==> config.mk <==
export PLATFORM = ihp-sg13g2
export DESIGN_NAME = regfile_wr_arbiter_flat
export DESIGN_NICKNAME = d
export VERILOG_FILES = /design/src/rtl/regfile_wr_arbiter_if.sv /design/src/rtl/regfile_wr_arbiter.sv /design/src/flat_wrapper.sv
export SDC_FILE = /design/constraint.sdc
export NUM_CORES = 1
export LEC_CHECK = 0
export BUFFER_PORTS_ARGS = -buffer_cell sg13g2_buf_2
export CAP_MARGIN = 0
export CORE_ASPECT_RATIO = 0.9
export CORE_MARGIN = 20
export CORE_UTILIZATION = 45
export DETAILED_ROUTE_END_ITERATION = 12
export HOLD_SLACK_MARGIN = 0.02
export PLACE_DENSITY_LB_ADDON = 0.1
export SETUP_SLACK_MARGIN = 0.4
export SYNTH_ARGS = -nofsm -noshare
export SYNTH_HDL_FRONTEND = slang
export SYNTH_SLANG_ARGS = --single-unit
==> constraint.sdc <==
create_clock -name clk -period 4.2 [get_ports clk]
set_clock_uncertainty 0.05 [all_clocks]
set_input_delay 0.42 -clock clk [delete_from_list [all_inputs] [get_ports clk]]
set_output_delay 0.42 -clock clk [all_outputs]
set_load 0.01 [all_outputs]
==> src/rtl/regfile_wr_arbiter_if.sv <==
// Purpose : bundles the two writeback requester handshakes and the shared
//           register-file write port of regfile_wr_arbiter.
// Signals : a_valid/a_ready/a_rd/a_data   requester A (ALU writeback)
//           b_valid/b_ready/b_rd/b_data   requester B (load writeback)
//           we_reg/rd/indata              register-file write port
//           pend_mask                     registers with an uncommitted write
//           wr_count                      issued register-file writes (wraps)
// Modports: master = requester/observer side, slave = arbiter side.
interface regfile_wr_arbiter_if #(
   parameter int REG_SIZE      = 32,
   parameter int REG_ADDR_SIZE = 5
);
   logic                     a_valid;
   logic                     a_ready;
   logic [REG_ADDR_SIZE-1:0] a_rd;
   logic [REG_SIZE-1:0]      a_data;
   logic                     b_valid;
   logic                     b_ready;
   logic [REG_ADDR_SIZE-1:0] b_rd;
   logic [REG_SIZE-1:0]      b_data;
   logic                     we_reg;
   logic [REG_ADDR_SIZE-1:0] rd;
   logic [REG_SIZE-1:0]      indata;
   logic [REG_SIZE-1:0]      pend_mask;
   logic [15:0]              wr_count;

   modport master (
      output a_valid, a_rd, a_data, b_valid, b_rd, b_data,
      input  a_ready, b_ready, we_reg, rd, indata, pend_mask, wr_count
   );

   modport slave (
      input  a_valid, a_rd, a_data, b_valid, b_rd, b_data,
      output a_ready, b_ready, we_reg, rd, indata, pend_mask, wr_count
   );
endinterface

==> src/rtl/regfile_wr_arbiter.sv <==
// Purpose : shares the single register-file write port between two
//           writeback requesters, each with a one-entry holding slot.
//           Grants are age ordered with a round-robin tie-break; the
//           winning entry is registered onto we_reg/rd/indata.
// Ports   : clk        clock, rising edge
//           rst        asynchronous active-high reset
//           bus        regfile_wr_arbiter_if slave (handshakes, write port,
//                      pend_mask, wr_count)
//
// Age tracker (older_q), meaningful only while both slots are full:
//   state    | meaning
//   OLD_NONE | no defined order (loaded on the same edge) - rr_q decides
//   OLD_A    | slot A holds the older entry
//   OLD_B    | slot B holds the older entry
module regfile_wr_arbiter #(
   parameter int REG_SIZE      = 32,
   parameter int REG_ADDR_SIZE = 5
) (
   input logic                 clk,
   input logic                 rst,
   regfile_wr_arbiter_if.slave bus
);

   typedef enum logic [1:0] {
      OLD_NONE = 2'd0,
      OLD_A    = 2'd1,
      OLD_B    = 2'd2
   } older_t;

   typedef enum logic {
      RR_A = 1'b0,
      RR_B = 1'b1
   } rr_t;

   logic                     full_a_q, full_a_d;
   logic [REG_ADDR_SIZE-1:0] rd_a_q, rd_a_d;
   logic [REG_SIZE-1:0]      data_a_q, data_a_d;
   logic                     full_b_q, full_b_d;
   logic [REG_ADDR_SIZE-1:0] rd_b_q, rd_b_d;
   logic [REG_SIZE-1:0]      data_b_q, data_b_d;
   older_t                   older_q, older_d;
   rr_t                      rr_q, rr_d;
   logic                     we_q, we_d;
   logic [REG_ADDR_SIZE-1:0] rd_q, rd_d;
   logic [REG_SIZE-1:0]      indata_q, indata_d;
   logic [15:0]              wr_count_q, wr_count_d;

   logic                     grant_a, grant_b;
   logic                     ready_a, ready_b;
   logic                     load_a, load_b;
   logic [REG_ADDR_SIZE-1:0] grant_rd;
   logic [REG_SIZE-1:0]      grant_data;
   logic [REG_SIZE-1:0]      pend_mask;

   // Grant is a function of registered slot state only, so ready never
   // depends combinationally on valid.
   always_comb begin
      grant_a = 1'b0;
      grant_b = 1'b0;
      if (full_a_q && full_b_q) begin
         case (older_q)
            OLD_A:   grant_a = 1'b1;
            OLD_B:   grant_b = 1'b1;
            default: begin
               if (rr_q == RR_A) grant_a = 1'b1;
               else              grant_b = 1'b1;
            end
         endcase
      end else begin
         grant_a = full_a_q;
         grant_b = full_b_q;
      end
   end

   always_comb begin
      ready_a    = !rst && (!full_a_q || grant_a);
      ready_b    = !rst && (!full_b_q || grant_b);
      load_a     = bus.a_valid && ready_a;
      load_b     = bus.b_valid && ready_b;

      full_a_d   = load_a || (full_a_q && !grant_a);
      rd_a_d     = load_a ? bus.a_rd   : rd_a_q;
      data_a_d   = load_a ? bus.a_data : data_a_q;
      full_b_d   = load_b || (full_b_q && !grant_b);
      rd_b_d     = load_b ? bus.b_rd   : rd_b_q;
      data_b_d   = load_b ? bus.b_data : data_b_q;

      // A slot refilled while the other keeps waiting is the younger one.
      older_d = OLD_NONE;
      if (full_a_d && full_b_d) begin
         if (load_a && !load_b)      older_d = OLD_B;
         else if (load_b && !load_a) older_d = OLD_A;
         else if (!load_a && !load_b) older_d = older_q;
         else                        older_d = OLD_NONE;
      end

      rr_d = rr_q;
      if (grant_a)      rr_d = RR_B;
      else if (grant_b) rr_d = RR_A;

      grant_rd   = grant_a ? rd_a_q   : rd_b_q;
      grant_data = grant_a ? data_a_q : data_b_q;

      // x0 grants drain the slot but never reach the register file.
      we_d       = 1'b0;
      rd_d       = rd_q;
      indata_d   = indata_q;
      if (grant_a || grant_b) begin
         we_d     = (grant_rd != '0);
         rd_d     = grant_rd;
         indata_d = grant_data;
      end
      wr_count_d = we_d ? wr_count_q + 16'd1 : wr_count_q;
   end

   always_ff @(posedge clk or posedge rst) begin
      if (rst) begin
         full_a_q   <= 1'b0;
         rd_a_q     <= '0;
         data_a_q   <= '0;
         full_b_q   <= 1'b0;
         rd_b_q     <= '0;
         data_b_q   <= '0;
         older_q    <= OLD_NONE;
         rr_q       <= RR_A;
         we_q       <= 1'b0;
         rd_q       <= '0;
         indata_q   <= '0;
         wr_count_q <= '0;
      end else begin
         full_a_q   <= full_a_d;
         rd_a_q     <= rd_a_d;
         data_a_q   <= data_a_d;
         full_b_q   <= full_b_d;
         rd_b_q     <= rd_b_d;
         data_b_q   <= data_b_d;
         older_q    <= older_d;
         rr_q       <= rr_d;
         we_q       <= we_d;
         rd_q       <= rd_d;
         indata_q   <= indata_d;
         wr_count_q <= wr_count_d;
      end
   end

   // Every register that still has a write in a slot or on the port.
   always_comb begin
      pend_mask = '0;
      if (full_a_q) pend_mask = pend_mask | (REG_SIZE'(1) << rd_a_q);
      if (full_b_q) pend_mask = pend_mask | (REG_SIZE'(1) << rd_b_q);
      if (we_q)     pend_mask = pend_mask | (REG_SIZE'(1) << rd_q);
      pend_mask[0] = 1'b0;
   end

   assign bus.a_ready   = ready_a;
   assign bus.b_ready   = ready_b;
   assign bus.we_reg    = we_q;
   assign bus.rd        = rd_q;
   assign bus.indata    = indata_q;
   assign bus.pend_mask = pend_mask;
   assign bus.wr_count  = wr_count_q;

endmodule

==> src/flat_wrapper.sv <==
// flat-port wrapper written by rule: the top's interface ports become plain ports
module regfile_wr_arbiter_flat 
#(
   parameter int REG_SIZE      = 32,
   parameter int REG_ADDR_SIZE = 5
)
  (clk, rst, bus_a_valid, bus_a_rd, bus_a_data, bus_b_valid, bus_b_rd, bus_b_data, bus_a_ready, bus_b_ready, bus_we_reg, bus_rd, bus_indata, bus_pend_mask, bus_wr_count);
  regfile_wr_arbiter_if #(.REG_SIZE(REG_SIZE), .REG_ADDR_SIZE(REG_ADDR_SIZE)) bus_i ();
  input logic clk;
  input logic rst;
  input wire logic [$bits(bus_i.a_valid)-1:0] bus_a_valid;
  input wire logic [$bits(bus_i.a_rd)-1:0] bus_a_rd;
  input wire logic [$bits(bus_i.a_data)-1:0] bus_a_data;
  input wire logic [$bits(bus_i.b_valid)-1:0] bus_b_valid;
  input wire logic [$bits(bus_i.b_rd)-1:0] bus_b_rd;
  input wire logic [$bits(bus_i.b_data)-1:0] bus_b_data;
  output wire logic [$bits(bus_i.a_ready)-1:0] bus_a_ready;
  output wire logic [$bits(bus_i.b_ready)-1:0] bus_b_ready;
  output wire logic [$bits(bus_i.we_reg)-1:0] bus_we_reg;
  output wire logic [$bits(bus_i.rd)-1:0] bus_rd;
  output wire logic [$bits(bus_i.indata)-1:0] bus_indata;
  output wire logic [$bits(bus_i.pend_mask)-1:0] bus_pend_mask;
  output wire logic [$bits(bus_i.wr_count)-1:0] bus_wr_count;
  assign bus_i.a_valid = bus_a_valid;
  assign bus_i.a_rd = bus_a_rd;
  assign bus_i.a_data = bus_a_data;
  assign bus_i.b_valid = bus_b_valid;
  assign bus_i.b_rd = bus_b_rd;
  assign bus_i.b_data = bus_b_data;
  assign bus_a_ready = bus_i.a_ready;
  assign bus_b_ready = bus_i.b_ready;
  assign bus_we_reg = bus_i.we_reg;
  assign bus_rd = bus_i.rd;
  assign bus_indata = bus_i.indata;
  assign bus_pend_mask = bus_i.pend_mask;
  assign bus_wr_count = bus_i.wr_count;
  regfile_wr_arbiter #(.REG_SIZE(REG_SIZE), .REG_ADDR_SIZE(REG_ADDR_SIZE)) u_core (.clk(clk), .rst(rst), .bus(bus_i));
endmodule
* Yosys cells after proc, flatten, opt, wreduce, memory -nomap -nowiden
Cells that the tools add are included.
Widths: inputs -> output; s select.
** Storage, ports and cells
- Register bits after elaboration :: 133
- Input bits :: 78
- Logic and storage cells :: 64
** Operators by class
- Add/subtract/negate cells :: 1
- Equality and inequality tests :: 3
- Shift-type cells :: 3
- Mux-type cells :: 18
- Bitwise gates (word level) :: 2
- Reduce and logical (&&, ||, !) cells :: 25
** Operators by type and width (count)
- $mux 32 :: 4
- $shl 1x5->32 const A :: 3
- $or 32x32->32 :: 2
- $add 16x1->16 const B :: 1
- $logic_and 1x1->1 :: 11
- $mux 2 :: 4
- $logic_not 1->1 :: 7
- $mux 1 :: 7
- $logic_or 1x1->1 :: 5
- $mux 5 :: 1
- $reduce_bool 5->1 :: 1
- $ne 4x4->1 const B :: 1
- $pmux 1 s2 :: 2
- $eq 2x1->1 const B :: 1
- $eq 2x2->1 const B :: 1
- $reduce_bool 2->1 :: 1

* Depth between registers and ports, before layout
- Word-level depth :: 12
- Gate-level depth with buffers :: 8
- Gate-level depth less buffers :: 5

* Worst setup path after synthesis
No wires, ideal clock.
- Path type :: input port to flip-flop
- From :: in rst
- To :: reg u_core.rd_b_q[3]
- Library setup time :: 118 ps
- Arrival time :: 3093 ps
- Setup slack :: 939 ps
- Stages :: 6
- Buffers on the path :: 3
- Cell sequence :: inv_1 nand3_1 buf_2 buf_8 buf_8 mux2_1
** Between the ends
- Word-level cells in the longest chain between the ends :: 3
** Ends and longest elaborated chain
- from (decl) :: RTL line flat_wrapper.sv:10 : input logic rst;
- $logic_not 1->1 :: RTL line regfile_wr_arbiter.sv:77 : ready_b = !rst && (!full_b_q || grant_b);
- $logic_and 1x1->1 :: RTL line regfile_wr_arbiter.sv:77
- $logic_and 1x1->1 :: RTL line regfile_wr_arbiter.sv:79 : load_b = bus.b_valid && ready_b;
- to (signal assigned) :: RTL line regfile_wr_arbiter.sv:135 : rd_b_q <= rd_b_d;
- to (decl) :: RTL line regfile_wr_arbiter.sv:39 : logic [REG_ADDR_SIZE-1:0] rd_b_q, rd_b_d;
Every way passes these cells.
A chain may end at the register's enable or synchronous reset.

* Worst setup path after layout
- From :: reg u_core.full_b_q
- To :: out bus_pend_mask[20]
** Between the ends
- Word-level cells in the longest chain between the ends :: 3
** Ends and longest elaborated chain
- from (decl) :: RTL line regfile_wr_arbiter.sv:38 : logic full_b_q, full_b_d;
- from (signal assigned) :: RTL line regfile_wr_arbiter.sv:134 : full_b_q <= full_b_d;
- $mux 32 (*) :: RTL line regfile_wr_arbiter.sv:150 : if (full_b_q) pend_mask = pend_mask | (REG_SIZE'(1) << rd_b_q);
- $or 32x32->32 :: RTL line regfile_wr_arbiter.sv:151 : if (we_q) pend_mask = pend_mask | (REG_SIZE'(1) << rd_q);
- $mux 32 (*) :: RTL line regfile_wr_arbiter.sv:151
- to (decl) :: RTL line flat_wrapper.sv:22 : output wire logic [$bits(bus_i.pend_mask)-1:0] bus_pend_mask;
Mark *: on every way between the ends. The rest lies on a longest branch, timed or not.

==> results.md <==
- Worst path most repeated cell: inv_1
- Worst path max stage delay: 0.30 ns
- Cell Int Power: approximately 3400 uW
- Clock slew at reported path FFs: roughly 0.03 ns
- Worst path depth: 7
- Num tapcells: 0
- # fillers: 1,333
- Register-to-register setup slack: 2.38 ns
- Mapped Cells: between 500 and 600
- Syn_nets: between 600 and 700
- Setup violations, final: 0
- Reg2Reg Depth: 8
- Synth cell types: 34
- Cell Rows: 39
- Buf+Inv Stages, Crit Path: 4
- Post-synth top area share: 0.563
- Leading area contributor after synthesis: dfrbpq_1
- Die height: a little under 200 microns
- Vias: roughly 5,000
- Overall global routing resource usage: 0.0865
- Die width: 209 microns
- Pins over their fanout limit: 1
- HP Class: in2reg
- Post-DP HPWL: 20.3 mm
- Synth area leaders: dfrbpq_1, mux2_1, nand2_1, a22oi_1, xnor2_1
- Pin count of the biggest net entering global routing: 17
- Yosys warns: 1
- Worst-Margin Slew: between 0.5 and 0.6 ns
- Initial antenna violation count: 0
- RSZ-0062 raised after global routing: false
- Share of cells above drive strength 1: 0.280
- Clock Latency Late Sink: between 0.3 and 0.4 ns
- Worst R2R End: u_core.data_a_q[29]
- Hold_ws: just under 0.2 ns
- Critical Path Source: u_core.full_b_q
- WHS Endpoint: u_core.data_a_q[4]
- ANT cells: 0
- P per Cell Area: a little under 300 nW/um^2
- Initial Util: 0.466
- P_sw: 858 uW
- Grt ovf: 0
- CTS buffer count: just under 50
- CP Data Arrival Time: about 1.5 ns
- I/O Buffers: approximately 160
- Slew HR: 0.791
- Final Core Density: 0.578
- Crit-path max FO: 8
- Static Leakage: 0.757 uW
- Fmax: 498 MHz
- Post-CTS Setup Inserts: 0
- Sink Count: 133
- Final Cycle Share: 0.478
- CTS tree: built
- Core ar.: 24,800 sq um
- Routability cong.: approximately 0.57
- Number of remaining DRC errors: 0
- Max Cap Viol: 0
- WL/cell: between 30 and 40 microns
- Failing checks: max-fanout violations
- Sw frac: 0.201
- Clock power share: 0.374
- IO Pins: about 170
- DRT Pass-1 Iters: 4
- Crit path required time: around 3.7 ns
- Hold_sp: bus_a_data[4]
- Vias per inst: 6.15
- Root buffer cell: buf_8
- Hold depth: 2
- Top FF cell, synth: dfrbpq_1
- Crit path cell chain: inv_1, buf_1, nor3_2, nor2b_1, a221oi_1, inv_1, buf_2
- Hold Buf Count CTS: 0
- Combinational power share: 0.124
- Share of power burned in registers: 0.503
- Avg Cell Area, Syn: 19.6 sq um
- Worst Setup Start Kind: flip-flop
- CP max-delay cell: nor3_2
- Nets@finish: approximately 890
- Synthesis-to-layout area growth: 24.1%
- Post-CTS Resized: 0
- Fin. Hold Viols: 0
- Vias in the first global route: between 5,000 and 6,000
- Setup_tns: 0 ns
- Synthesized cell area: between 10,000 and 15,000 sq um
- Status: finished, violations left
- Seq/Total Area, Yosys: 0.563
- Crit. End Element: primary output
- Die area: between 40,000 and 50,000 sq um
- CP Class: reg2out
- Iter 0 DRT Violations: approximately 300
- Slew Viols, Final: 0
- FF-to-FF Start: u_core.rr_q
- Peak supply drop: 0.0103 V
- First-pass GRT wire length: 39.3 mm
- DRT antenna net count: 0
- CP top delay family: simple AND/OR/NAND/NOR gates
- H-Tree Depth: 5
- Clock Path Buffers: 3
- Final min period: 2.01 ns
- #FFs+latches synth: approximately 130
- Routed wire length: about 26 mm
[per-stage QoR]
stage	std cells	worst slack (ns)	area [sq um]	total power, uW
after floorplan	592	0.939	11600	2470
after global placement	764	2.34	12800	2680
after detailed placement	764	2.31	12800	2690
after CTS	818	2.18	14400	4290
after global routing	818	2.03	14400	4420
final	818	2.19	14400	4260
[worst reg2reg max path, stage delays in order (launching register included)]
cell      delay [ns]
dfrbpq_1        0.20
nor2_2          0.08
o21ai_1         0.18
a21oi_2         0.13
and2_2          0.14
buf_1           0.20
buf_1           0.24
buf_1           0.26
mux2_2          0.22
[power groups by stage]
| stage | clock [uW] | sequential [uW] | combinational, uW |
|---|---|---|---|
| 4_1_cts | 1600 | 2150 | 535 |
| 6_report | 1590 | 2140 | 527 |
| 5_1_grt | 1670 | 2170 | 583 |
| 2_1_floorplan | 0 | 2140 | 323 |
| 3_5_place_dp | 0 | 2160 | 531 |
| 3_3_place_gp | 0 | 2150 | 522 |
[layout make-up]
class / count / area (sq um) / area share
inverter: 23 / 125 / 0.00871
timing repair buffer: 216 / 1870 / 0.130
sequential: 133 / 6520 / 0.453
multi-input combinational: 391 / 4320 / 0.301
clock buffer: 49 / 1500 / 0.105
tie: 1 / 7.26 / 0.000505
clock inverter: 5 / 27.2 / 0.00189
[routing by layer]
metal	track usage	up-vias	wire length [microns]
Metal1	-	2606	-
Metal3	0.142	114	11900
Metal4	0.00237	4	684
Metal2	0.211	2308	13400
Metal5	0	-	59
[synth_stat cells, types with 7 or more instances]
master    number
nand2b_1       7
o21ai_1       16
and2_1        11
nor3_1        14
mux2_1        67
buf_1         17
a22oi_1       59
inv_1         23
nand3_1       22
nor2b_1        8
nor2_1        11
nand2_1      117
dfrbpq_1     133
buf_2         15
mux2_2         8
xnor2_1       15
[logic make-up after synthesis]
group	Yosys count	synth area share
simple gates	212	0.153
other cells	1	0.000627
compound gates	88	0.0813
mux	75	0.119
xor+xnor	16	0.0201
flops	133	0.563
buf+inv	67	0.0629
[cells in the final DEF, fill, tap and decap left out, types with 14 or more instances in the layout]
cell type / Yosys / final
a22oi_1: 59 / 59
buf_1: 17 / 52
buf_16: 4 / 16
buf_2: 15 / 164
buf_8: 5 / 33
dfrbpq_1: 133 / 133
inv_1: 23 / 28
mux2_1: 67 / 67
nand2_1: 117 / 117
nand3_1: 22 / 22
nor3_1: 14 / 14
o21ai_1: 16 / 16
xnor2_1: 15 / 15
[worst max-delay path by stage]
stage | end | slack [ns]
2_1_floorplan | u_core.rd_b_q[3] | 0.94
3_3_place_gp | u_core.data_b_q[21] | 2.34
3_5_place_dp | u_core.data_b_q[16] | 2.31
4_1_cts | bus_pend_mask[11] | 2.18
5_1_grt | bus_pend_mask[1] | 2.03
6_report | bus_pend_mask[20] | 2.19
Power figures use the tool's default switching activity.
